`src/rtl/fp16_mul_arbiter.sv`:
```
// fp16_mul_arbiter: shares one pipelined fp16 multiplier between N_REQ requesters.
// One operation in flight; a request is latched in IDLE, issued in ISSUE, and the
// product is captured after MUL_LAT WAIT cycles and returned with a one-cycle pulse.
// Optional build macro MUL_ARB_FIXED_PRIO_EN: fixed priority (lowest index wins)
// instead of the default round-robin arbitration.
module fp16_mul_arbiter #(
  parameter int unsigned N_REQ   = 4,
  parameter int unsigned MUL_LAT = 2
) (
  input  logic                  clk,
  input  logic                  rst,
  input  logic [N_REQ-1:0]      req_valid,
  input  logic [16*N_REQ-1:0]   req_a,
  input  logic [16*N_REQ-1:0]   req_b,
  output logic [N_REQ-1:0]      req_ready,
  output logic [N_REQ-1:0]      rsp_valid,
  output logic [15:0]           rsp_data,
  output logic                  busy,
  output logic                  mul_err,
  output logic [15:0]           mul_a,
  output logic [15:0]           mul_b,
  output logic                  mul_en,
  input  logic [15:0]           mul_out,
  input  logic                  mul_ready
);

  localparam int unsigned DATA_W = 16;
  localparam int unsigned IDX_W  = (N_REQ > 1) ? $clog2(N_REQ) : 1;
  localparam int unsigned CNT_W  = $clog2(MUL_LAT + 1);

  typedef enum logic [1:0] {
    IDLE  = 2'd0,
    ISSUE = 2'd1,
    WAIT  = 2'd2
  } arbState_t;

  arbState_t          state;
  arbState_t          stateNext;
  logic [IDX_W-1:0]   gnt;
  logic [IDX_W-1:0]   gntNext;
  logic [CNT_W-1:0]   waitCnt;
  logic [CNT_W-1:0]   waitCntNext;
  logic [IDX_W-1:0]   searchBase;
  logic               winFound;
  logic [IDX_W-1:0]   winIdx;

  logic [N_REQ-1:0]   reqReadyNext;
  logic [N_REQ-1:0]   rspValidNext;
  logic [DATA_W-1:0]  rspDataNext;
  logic               busyNext;
  logic               mulErrNext;
  logic [DATA_W-1:0]  mulANext;
  logic [DATA_W-1:0]  mulBNext;
  logic               mulEnNext;

  logic [DATA_W-1:0]  opA [N_REQ];
  logic [DATA_W-1:0]  opB [N_REQ];

  // Unpack the flat operand buses into per-requester words
  for (genvar g = 0; g < N_REQ; g++) begin : gUnpack
    assign opA[g] = req_a[DATA_W*g +: DATA_W];
    assign opB[g] = req_b[DATA_W*g +: DATA_W];
  end

`ifdef MUL_ARB_FIXED_PRIO_EN
  // Fixed priority: the search always starts at requester 0
  assign searchBase = '0;
`else
  logic [IDX_W-1:0]   rrPtr;
  logic [IDX_W-1:0]   rrPtrNext;

  assign searchBase = rrPtr;

  // Round-robin pointer advances only when an operation completes
  always_ff @(posedge clk or posedge rst) begin
    if (rst) rrPtr <= '0;
    else     rrPtr <= rrPtrNext;
  end
`endif

  // Index reached after stepping 'off' places upward from 'base', wrapping at N_REQ
  function automatic logic [IDX_W-1:0] wrapIdx(input logic [IDX_W-1:0] base,
                                               input int unsigned off);
    int unsigned sum;
    sum = 32'(base) + off;
    return IDX_W'(sum % N_REQ);
  endfunction

  // Winner search: first pending requester at or above searchBase, with wrap
  always_comb begin
    winFound = 1'b0;
    winIdx   = '0;
    for (int unsigned i = 0; i < N_REQ; i++) begin
      if (!winFound && req_valid[wrapIdx(searchBase, i)]) begin
        winFound = 1'b1;
        winIdx   = wrapIdx(searchBase, i);
      end
    end
  end

  // FSM state register
  always_ff @(posedge clk or posedge rst) begin
    if (rst) state <= IDLE;
    else     state <= stateNext;
  end

  // Next-state and next-output logic; outputs are registered one cycle ahead
  always_comb begin
    stateNext    = state;
    gntNext      = gnt;
    waitCntNext  = waitCnt;
    reqReadyNext = '0;
    rspValidNext = '0;
    rspDataNext  = rsp_data;
    mulErrNext   = mul_err;
    mulANext     = mul_a;
    mulBNext     = mul_b;
    mulEnNext    = 1'b0;
`ifndef MUL_ARB_FIXED_PRIO_EN
    rrPtrNext    = rrPtr;
`endif
    unique case (state)
      IDLE: begin
        if (winFound) begin
          mulANext             = opA[winIdx];
          mulBNext             = opB[winIdx];
          gntNext              = winIdx;
          mulEnNext            = 1'b1;
          reqReadyNext[winIdx] = 1'b1;
          stateNext            = ISSUE;
        end
      end
      ISSUE: begin
        waitCntNext = CNT_W'(MUL_LAT);
        stateNext   = WAIT;
      end
      WAIT: begin
        waitCntNext = waitCnt - CNT_W'(1);
        if (waitCnt == CNT_W'(1)) begin
          rspDataNext       = mul_out;
          mulErrNext        = mul_err | ~mul_ready;
          rspValidNext[gnt] = 1'b1;
`ifndef MUL_ARB_FIXED_PRIO_EN
          rrPtrNext         = (gnt == IDX_W'(N_REQ - 1)) ? '0 : gnt + IDX_W'(1);
`endif
          stateNext         = IDLE;
        end
      end
      default: stateNext = IDLE;
    endcase
    busyNext = (stateNext != IDLE);
  end

  // Datapath and output registers
  always_ff @(posedge clk or posedge rst) begin
    if (rst) begin
      gnt       <= '0;
      waitCnt   <= '0;
      req_ready <= '0;
      rsp_valid <= '0;
      rsp_data  <= '0;
      busy      <= 1'b0;
      mul_err   <= 1'b0;
      mul_a     <= '0;
      mul_b     <= '0;
      mul_en    <= 1'b0;
    end else begin
      gnt       <= gntNext;
      waitCnt   <= waitCntNext;
      req_ready <= reqReadyNext;
      rsp_valid <= rspValidNext;
      rsp_data  <= rspDataNext;
      busy      <= busyNext;
      mul_err   <= mulErrNext;
      mul_a     <= mulANext;
      mul_b     <= mulBNext;
      mul_en    <= mulEnNext;
    end
  end

endmodule
```
`config.mk`:
```
export PLATFORM = asap7
export DESIGN_NAME = fp16_mul_arbiter
export DESIGN_NICKNAME = d
export VERILOG_FILES = /design/src/rtl/fp16_mul_arbiter.sv
export SDC_FILE = /design/constraint.sdc
export NUM_CORES = 1
export LEC_CHECK = 0
export ABC_AREA = 1
export BUFFER_PORTS_ARGS = -buffer_cell BUFx2_ASAP7_75t_R
export CAP_MARGIN = 20
export CORE_ASPECT_RATIO = 1.1
export CORE_MARGIN = 0.5
export CORE_UTILIZATION = 39
export CORNER = TC
export CTS_CLUSTER_DIAMETER = 40
export DETAILED_ROUTE_END_ITERATION = 16
export HOLD_SLACK_MARGIN = 3.0
export PLACE_DENSITY = 0.64
export SYNTH_ARGS = -nofsm -noshare
export SYNTH_HDL_FRONTEND = slang
export SYNTH_SLANG_ARGS = --single-unit
```
`constraint.sdc`:
```
# times in ps, capacitances in fF
create_clock -name clk -period 520 [get_ports clk]
set_clock_uncertainty 10 [all_clocks]
set_input_delay 130 -clock clk [delete_from_list [all_inputs] [get_ports clk]]
set_output_delay 130 -clock clk [all_outputs]
set_load 5 [all_outputs]
```
# Yosys cells after proc, flatten, opt, wreduce, memory -nomap -nowiden
# Cells that the tools add are included.
[totals] reg_bits=67 out_inout_bits=59 wordCells=83 in_bits=151
[op_classes] reduce_logical=13 eq_ne=4 n_lt_le_gt_ge=9 addsub=5 mux=37 bitwise=3
[ops] operator="$bmux 16 s2" count=2
[ops] operator="$mux 16" count=4
[ops] operator="$lt 2x3->1 const B" count=6
[ops] operator="$mux 4" count=4
[ops] operator="$mux 2" count=7
[ops] operator="$mux 1" count=12
[ops] operator="$bmux 1 s2" count=4
[ops] operator="$pmux 2 s3" count=1
[ops] operator="$logic_and 1x1->1" count=5
[ops] operator="$add 2x1->2 const B" count=2
[ops] operator="$add 2x2->2 const B" count=2
[ops] operator="$demux 1 s2" count=2
[ops] operator="$eq 2x1->1 const B" count=2
[ops] operator="$eq 2x2->1 const B" count=2
[ops] operator="$ge 2x1->1 const B" count=2
[ops] operator="$pmux 2 s2" count=1
[ops] operator="$reduce_and 2->1" count=2
[ops] operator="$reduce_bool 2->1" count=2
[ops] operator="$ge 3x3->1 const B" count=1
[ops] operator="$logic_not 1->1" count=3
[ops] operator="$not 2->3" count=1
[ops] operator="$logic_not 2->1" count=1
[ops] operator="$sub 2x1->2 const B" count=1
[ops] operator="$not 1->1" count=1
[ops] operator="$or 1x1->1" count=1

# Depth between registers and ports, before layout
# Gate-level depths: netlist of the first run.
[depth] depth_word=18 ltp_mapped=13 depth_no_buf=11

# Least setup slack after synthesis of the first run
# Ideal clock, no wire load.
[synth_path] kind="input port to flip-flop" start="in req_valid[2]" end="reg mul_a[11]" stages=12 arrival_time_ps=390.7 path_buffers=2 t_required_ps=484.6 slack_ps=93.9 setup_ps=25.4 path_cell_list="NAND2x1 > INVx1 > NOR2x1 > NAND2x1 > OAI21x1 > NAND2x2 > OAI21x1 > BUFx3 > BUFx6f > NOR2x1 > NOR3x1 > OAI21x1"
[synth_via] elab_chain_len=16 elab_cells_between_ends=27 classes_between="mux: 19; bitwise: 1; reduce/logical: 7"
[synth_lines] element="start, declared" line="12" rtl="input logic [N_REQ-1:0] req_valid,"
[synth_lines] element="$bmux 1 s2" line="94" rtl="if (!winFound && req_valid[wrapIdx(searchBase, i)]) begin"
[synth_lines] element="$mux 1 (not written as such)" line="94"
[synth_lines] element="$mux 1" line="94"
[synth_lines] element="$logic_not 1->1" line="94"
[synth_lines] element="$logic_and 1x1->1" line="94"
[synth_lines] element="$mux 1" line="94"
[synth_lines] element="$logic_not 1->1" line="94"
[synth_lines] element="$logic_and 1x1->1" line="94"
[synth_lines] element="$mux 1" line="94"
[synth_lines] element="$logic_not 1->1" line="94"
[synth_lines] element="$logic_and 1x1->1" line="94"
[synth_lines] element="$mux 2" line="94"
[synth_lines] element="$not 2->3 (not written as such)" line="125" rtl="mulANext = opA[winIdx];"
[synth_lines] element="$bmux 16 s2" line="125"
[synth_lines] element="$mux 16 (not written as such) (2 in a row)" line="125"
[synth_lines] element="end signal, assigned" line="175" rtl="mul_a <= mulANext;"
[synth_lines] element="end, declared" line="20" rtl="output logic [15:0] mul_a,"
# Several ways; a longest one is shown, not always the timed one. The select of a mux whose other input is x is not followed.
# A chain may end at the register's enable or synchronous reset.

# Worst setup path after layout of the first run
[layout_path] start="reg rrPtr[0]" end="reg mul_b[3]"
[layout_via] elab_chain_len=16 elab_cells_between_ends=30 classes_between="add/sub: 3; mux: 19; bitwise: 1; reduce/logical: 7"
[layout_lines] element="start, declared" line="69" rtl="logic [IDX_W-1:0] rrPtr;"
[layout_lines] element="start signal, assigned" line="77" rtl="else rrPtr <= rrPtrNext;"
[layout_lines] element="branches (longest 16 deep; another with $add 2x1->2)"
[layout_lines] element="end signal, assigned" line="176" rtl="mul_b <= mulBNext;"
[layout_lines] element="end, declared" line="21" rtl="output logic [15:0] mul_b,"
# Several ways; the timed one is not identified. The select of a mux whose other input is x is not followed.

==> run summary, run 1 <==
status - finished, final reports clean
vias - 5,784
Max VDD drop - 7.898 mV
worst-margin pin slew - 177.8 ps
Crit Path Max Fanout - 64
Area growth, synth to finish - 29.12%
setup TNS - 0 ps
hold path cells - 1
number of buffers created by CTS - 9
clock tree buffer depth - 2
final setup margin - 49.08 ps
Max Cap Viol - 0
adder-cell share of the synthesized area - 0%
drc violations - 0
worst endpoint data arrival time - 506 ps
Req. time, crit path - 555 ps
Slew HR - 44.45%
grt ovf - 0
Post-Syn Area - 74.30 um^2
mean post-synth cell area - 0.1200 um^2
post-CTS resize count - 0
die height - 15.48 um
PortBufs - 209
WL M2 - 588 um
first-pass GRT wire length - 2.615 mm
DRT Pass-1 Iters - 2
sw frac - 55.22%
setup violators final - 0
xor-xnor portion of the synthesized cell area - 0.4317%
largest net degree at the start of global routing - 65
largest family of logic cells by synthesized area - simple AND/OR/NAND/NOR gates
Hold Path Sink - mul_err$_DFFE_PP0P_
Unique masters post-synth - 25
CP Class - reg -> reg
part of the power in registers - 17.1%
CTS sink cnt - 66
Routed Antenna Nets - 0
Root Buffer - BUFx4
Post-DP HPWL - 1.223 mm
PD cells - 16,340 mW/mm^2
post-place setup slack - 59.65 ps
vias in the first global route - 5,787
area leader, netlist - DFFASRHQNx1
Syn Inst Count - 619
internal power - 0.7017 mW
worst hold path type - reg -> reg
fraction of layout cells with a size suffix above 1 - 32.01%
RSZ-0062 raised after global routing - false
Initial Util - 39.73%
Rows - 53
Post-CTS Setup Repair Bufs - 0
crit path time final - 470.9 ps
Clock Latency Late Sink - 63 ps
hold path start - mul_err$_DFFE_PP0P_
sequential element share of the synthesized area - 33.67%
Pins Over Slew Limit - 0
YS warnings - 1
M3 Wirelength - 723 um
total I/O pin count - 210
CTS H-tree depth - 3
1st-iter DRT viols - 86
share of total power in the clock network - 7.4%
GPL Wtd Cong - 0.5523
reg-to-reg startpoint - rrPtr[0]$_DFFE_PP0P_
antenna cells - 0
gr usage total - 9.295%
fmax - 2124 MHz
synthesized flop and latch total - 66
Core ar. - 187.0 um^2
period utilisation layout - 90.56%
chip width - 14.16 um
top cells by area, synth - DFFASRHQNx1 34%, NOR2x1 14%, OAI21x1 11%, NOR3x1 7.1%, INVx1 6.4%
cts hold-fix bufs - 0
Compound-Gate Fraction of Synth Area - 20.57%
Worst-path clk slew - 24 ps
Final nets - 1,030
Inst Count DP - 974
P_sw - 0.8654 mW
r2r endpoint - mul_b[3]$_DFFE_PP0P_
M4 wire len - 217 um
logic gate share of total power - 75.5%
R2R depth - 12
non-filler cells, final - 990
Hold Vio Cnt, Final - 0
Simple-Gate Fraction of Synth Area - 34.87%
WL final - 1.601 mm
post-synth top area share - 33.67%
crit end category - register
CTS tree - done
Setup crit start kind - register
Reg2Reg Setup Slack - 49 ps
Die Area - 219.1 um^2
DR WL/cell - 1.617 um
Leakage - 61.64 nW
Via-to-Cell Ratio - 5.842
==> cells in the final DEF, fill, tap and decap left out, drive strengths merged <==
| cell | netlist | routed |
|---|---|---|
| BUF | 36 | 232 |
| NOR2 | 117 | 117 |
| INV | 110 | 114 |
| OAI21 | 73 | 73 |
| DFFASRHQN | 66 | 66 |
| TIEHI | 1 | 66 |
| NAND2 | 54 | 54 |
| AND2 | 37 | 37 |
| AOI21 | 36 | 36 |
| NOR3 | 33 | 33 |
| AND3 | 26 | 26 |
| AO21 | 22 | 22 |
| OA21 | 2 | 2 |
| XOR2 | 1 | 1 |
| XNOR2 | 1 | 1 |
| OAI22 | 1 | 1 |
| OR3 | 1 | 1 |
| AOI22 | 1 | 1 |
| AO221 | 1 | 1 |
==> layer usage <==
metal / track usage, % / share of wire [%]
M2: 20.73 / 37
M3: 17.46 / 45
M4: 4.918 / 14
M5: 2.804 / 4.4
M6: 0 / 0
M7: 0 / 0
==> Yosys cell counts, drive strengths merged <==
master	instances
AND2	37
NOR2	117
AOI22	1
AND3	26
NAND2	54
XOR2	1
BUF	36
AO21	22
OR3	1
INV	110
OAI21	73
TIEHI	1
AO221	1
DFFASRHQN	66
AOI21	36
XNOR2	1
OAI22	1
NOR3	33
OA21	2
==> cell families after synthesis <==
group / after synthesis
XOR/XNOR: 2
AND/OR/NAND/NOR: 268
other: 1
AO/OA/AOI/OAI: 136
buffers and inverters: 146
flip-flops: 66
==> flip-flops by register name, summed over array words and instances (netlist names) <==
name and count:
rsp_data 16, gnt 2, mul_a 16, rrPtr 2
req_ready 4, busy 1, mul_b 16, rsp_valid 4
state 1, waitCnt 2, mul_en 1, mul_err 1
==> how the worst max path moves through the flow <==
stage                                    start                     to
after floorplan                   req_valid[2]  mul_a[11]$_DFFE_PP0P_
after global placement            req_valid[2]  mul_a[15]$_DFFE_PP0P_
after detailed placement          req_valid[2]  mul_a[14]$_DFFE_PP0P_
after CTS                 rrPtr[0]$_DFFE_PP0P_   mul_b[1]$_DFFE_PP0P_
after global routing      rrPtr[0]$_DFFE_PP0P_   mul_b[1]$_DFFE_PP0P_
final                     rrPtr[0]$_DFFE_PP0P_   mul_b[3]$_DFFE_PP0P_
==> power groups by stage <==
stage / Clock [mW] / Combinational (mW) / Sequential [mW]
floorplan: 0 / 1.03 / 0.268
global placement: 0 / 1.19 / 0.272
detailed placement: 0 / 1.19 / 0.273
CTS: 0.119 / 1.19 / 0.269
global route: 0.124 / 1.25 / 0.272
finish: 0.116 / 1.18 / 0.268
==> through the flow <==
| stage | power, mW | utilization (%) | hold slack [ps] | instance area (um^2) |
|---|---|---|---|---|
| CTS | 1.579 | 51.30 | 45.22 | 95.94 |
| global route | 1.641 | 51.30 | 47.72 | 95.94 |
| finish | 1.567 | 51.30 | 44.50 | 95.94 |
| detailed placement | 1.462 | 50.30 | 46.05 | 94.06 |
| global placement | 1.459 | 50.30 | 45.95 | 94.06 |
| floorplan | 1.301 | - | 43.36 | 77.14 |
==> worst max-delay path, stage by stage, from the launching register on <==
cell         delay [ps]
DFFASRHQNx1         103
INVx2                47
NOR2x1               32
NOR2x1               29
NOR2x1               18
OAI21x1              19
NAND2x2              14
OAI21x1              14
BUFx6f               39
NOR2x1               31
NOR2x1               20
OAI21x1              13
OAI21x1              15
==> area by class of cell <==
class,count,area (um^2)
Tie cell,66,2.887
Sequential cell,66,25.02
Fill cell,1081,91.07
Clock buffer,12,1.502
Inverter,110,4.870
Tap cell,106,3.091
Multi-Input combinational cell,406,41.52
Timing Repair Buffer,220,16.66
Clock inverter,4,0.3791
(Power assumes the default switching activity.)
==> run 2, diff against run 1 <==
--- a/config.mk
+++ b/config.mk
@@ -5,7 +5,6 @@
 export SDC_FILE = /design/constraint.sdc
 export NUM_CORES = 1
 export LEC_CHECK = 0
-export ABC_AREA = 1
 export BUFFER_PORTS_ARGS = -buffer_cell BUFx2_ASAP7_75t_R
 export CAP_MARGIN = 20
 export CORE_ASPECT_RATIO = 1.1
@@ -15,7 +14,7 @@
 export CTS_CLUSTER_DIAMETER = 40
 export DETAILED_ROUTE_END_ITERATION = 16
 export HOLD_SLACK_MARGIN = 3.0
-export PLACE_DENSITY = 0.64
+export PLACE_DENSITY = 0.69
 export SYNTH_ARGS = -nofsm -noshare
 export SYNTH_HDL_FRONTEND = slang
 export SYNTH_SLANG_ARGS = --single-unit
==> constraint.sdc (replaced) <==
# times in ps, capacitances in fF
create_clock -name clk -period 400 [get_ports clk]
set_clock_uncertainty 10 [all_clocks]
set_input_delay 100 -clock clk [delete_from_list [all_inputs] [get_ports clk]]
set_output_delay 100 -clock clk [all_outputs]
set_load 5 [all_outputs]
==> run summary, run 2 <==
status - finished, final reports clean
design area - 80.92 um^2
M2 Use GR - 21.28%
CTS H-tree depth - 3
Simple-Gate Fraction of Synth Area - 15.59%
worst-margin pin slew - 149.0 ps
gr busiest metal - M3
top flop regs - mul_a x16, mul_b x16, rsp_data x16
R2R depth - 5
Via-to-Cell Ratio - 6.585
grt ovf - 0
ys async rst share - 100.0%
M4 wire len - 205 um
GRT M3 Usage - 22.19%
M3 Wirelength - 753 um
Inst Count DP - 788
drc violations - 0
largest family of logic cells by synthesized area - compound AO/OA/AOI/OAI gates
total I/O pin count - 210
Pins Over Slew Limit - 0
area occupied by multi-input gates - 28.85 um^2
Area growth, synth to finish - 35.17%
1st-iter DRT viols - 144
non-filler cells, final - 804
count leader, synth - INVx1
Leakage - 54.76 nW
Root Buffer - BUFx4
adder-cell share of the synthesized area - 0%
worst hold path type - in -> reg
Post-synth top flop - DFFASRHQNx1
Die Area - 179.3 um^2
PortBufs - 209
clock tree buffer depth - 2
hold path cells - 2
most frequent cells in the layout - 209 x BUFx2, 70 x INVx1, 66 x DFFASRHQNx1, 66 x TIEHIx1, 65 x OA211x2
Unique masters post-synth - 26
CP Class - reg -> reg
Final nets - 856
Clock Latency Late Sink - 64 ps
PD cells - 16,300 mW/mm^2
WL final - 1.556 mm
Hold Vio Cnt, Final - 0
xor-xnor portion of the synthesized cell area - 0.5358%
most common cell after layout, fill and taps aside - BUFx2
vias - 5,294
antenna cells - 0
crit path time final - 338.1 ps
Post-CTS Setup Repair Bufs - 0
Critical path origin - rrPtr[1]$_DFFE_PP0P_
mean post-synth cell area - 0.1345 um^2
first-pass GRT wire length - 2.433 mm
RSZ-0062 raised after global routing - false
WL M2 - 497 um
Rows - 47
post-CTS resize count - 0
top cells by area, synth - DFFASRHQNx1 42%, OA211x2 13%, AO221x1 8.3%, AO21x1 5.3%, INVx1 5.2%
Worst-path clk slew - 26 ps
final core occ - 54.17%
Post-DP HPWL - 1.138 mm
Post-Syn Area - 59.87 um^2
Syn Inst Count - 445
chip width - 12.81 um
synth cell count leaders - 71 x INVx1, 66 x DFFASRHQNx1, 65 x OA211x2
crit end category - register
setup TNS - 0 ps
DRT Pass-1 Iters - 4
Setup crit start kind - register
setup violators final - 0
reg-to-reg startpoint - rrPtr[1]$_DFFE_PP0P_
DR WL/cell - 1.935 um
number of fill cells - 872
Reg2Reg Setup Slack - 62 ps
number of buffers created by CTS - 9
M4 Use GR - 4.491%
gr usage total - 10.75%
Hold Path Sink - mul_err$_DFFE_PP0P_
fraction of layout cells with a size suffix above 1 - 53.52%
Storage cell area - 25.02 um^2
r2r endpoint - mul_a[4]$_DFFE_PP0P_
Slew HR - 53.43%
GPL Wtd Cong - 0.5563
period utilisation layout - 84.53%
Max Cap Viol - 0
Initial Util - 40.07%
hold path start - mul_ready
vias in the first global route - 5,251
Core ar. - 149.4 um^2
Max VDD drop - 4.267 mV
largest net degree at the start of global routing - 38
post-synth top area share - 41.79%
Crit Path Max Fanout - 34
synthesized flop and latch total - 66
Routed Antenna Nets - 0
sequential element share of the synthesized area - 41.79%
Compound-Gate Fraction of Synth Area - 32.08%
YS warnings - 1
Req. time, crit path - 436 ps
fmax - 2958 MHz
CTS tree - done
cts hold-fix bufs - 0
CTS sink cnt - 66
die height - 13.99 um
placed inst area - 78.85 um^2
worst endpoint data arrival time - 374 ps
area leader, netlist - DFFASRHQNx1
run 2: worst max path at each step:
stage / endpoint / slack [ps] / cells past startpoint
floorplan: mul_a[12]$_DFFE_PP0P_ / 83 / 6
global placement: mul_a[4]$_DFFE_PP0P_ / 24 / 6
detailed placement: mul_a[5]$_DFFE_PP0P_ / 21 / 6
CTS: mul_a[4]$_DFFE_PP0P_ / 68 / 5
global route: mul_a[4]$_DFFE_PP0P_ / 56 / 5
finish: mul_a[4]$_DFFE_PP0P_ / 62 / 5
run 2: area by class of cell:
class                      count  area share [%]
inverter                      72           3.928
tap                           94           3.387
sequential                    66           30.92
clock inverter                 7           1.423
timing repair buffer         219           19.98
tie                           66           3.568
clock buffer                   9           1.135
multi-input combinational    271           35.66
run 2: cell families after synthesis:
kind of cell | count (synthesis)
AOI/OAI and AO/OA | 165
buffers and inverters | 107
and+or+nand+nor | 104
DFF | 66
xor gates and xnor gates | 2
other | 1
run 2: critical path, stage by stage, from the launching register on:
cell and delay (ps):
DFFASRHQNx1 83, INVx1 35, AO21x1 31, AO211x2 76, AO221x1 43, OA211x2 27
run 2: power breakdown:
| group | leakage, nW | switching, mW | internal (mW) | total [mW] |
|---|---|---|---|---|
| logic | 40.9 | 0.435 | 0.349 | 0.784 |
| clock network | 2.00 | 0.0849 | 0.0517 | 0.137 |
| registers | 11.8 | 0.0680 | 0.330 | 0.398 |
run 2: metal layers:
layer | part of all wire [%] | up-vias
M1 | - | 2001
M2 | 32 | 2725
M3 | 48 | 437
M4 | 13 | 127
M5 | 6.4 | 2
M6 | 0 | 2
M7 | 0 | -
run 2: metrics by stage:
stage | hold WS (ps) | total power, mW | setup slack (ps)
6_report | 31.98 | 1.319 | 61.89
3_3_place_gp | 45.37 | 1.182 | 24.15
2_1_floorplan | 43.36 | 1.035 | 83.05
4_1_cts | 29.71 | 1.326 | 68.37
5_1_grt | 27.54 | 1.372 | 56.09
3_5_place_dp | 46.92 | 1.190 | 20.52
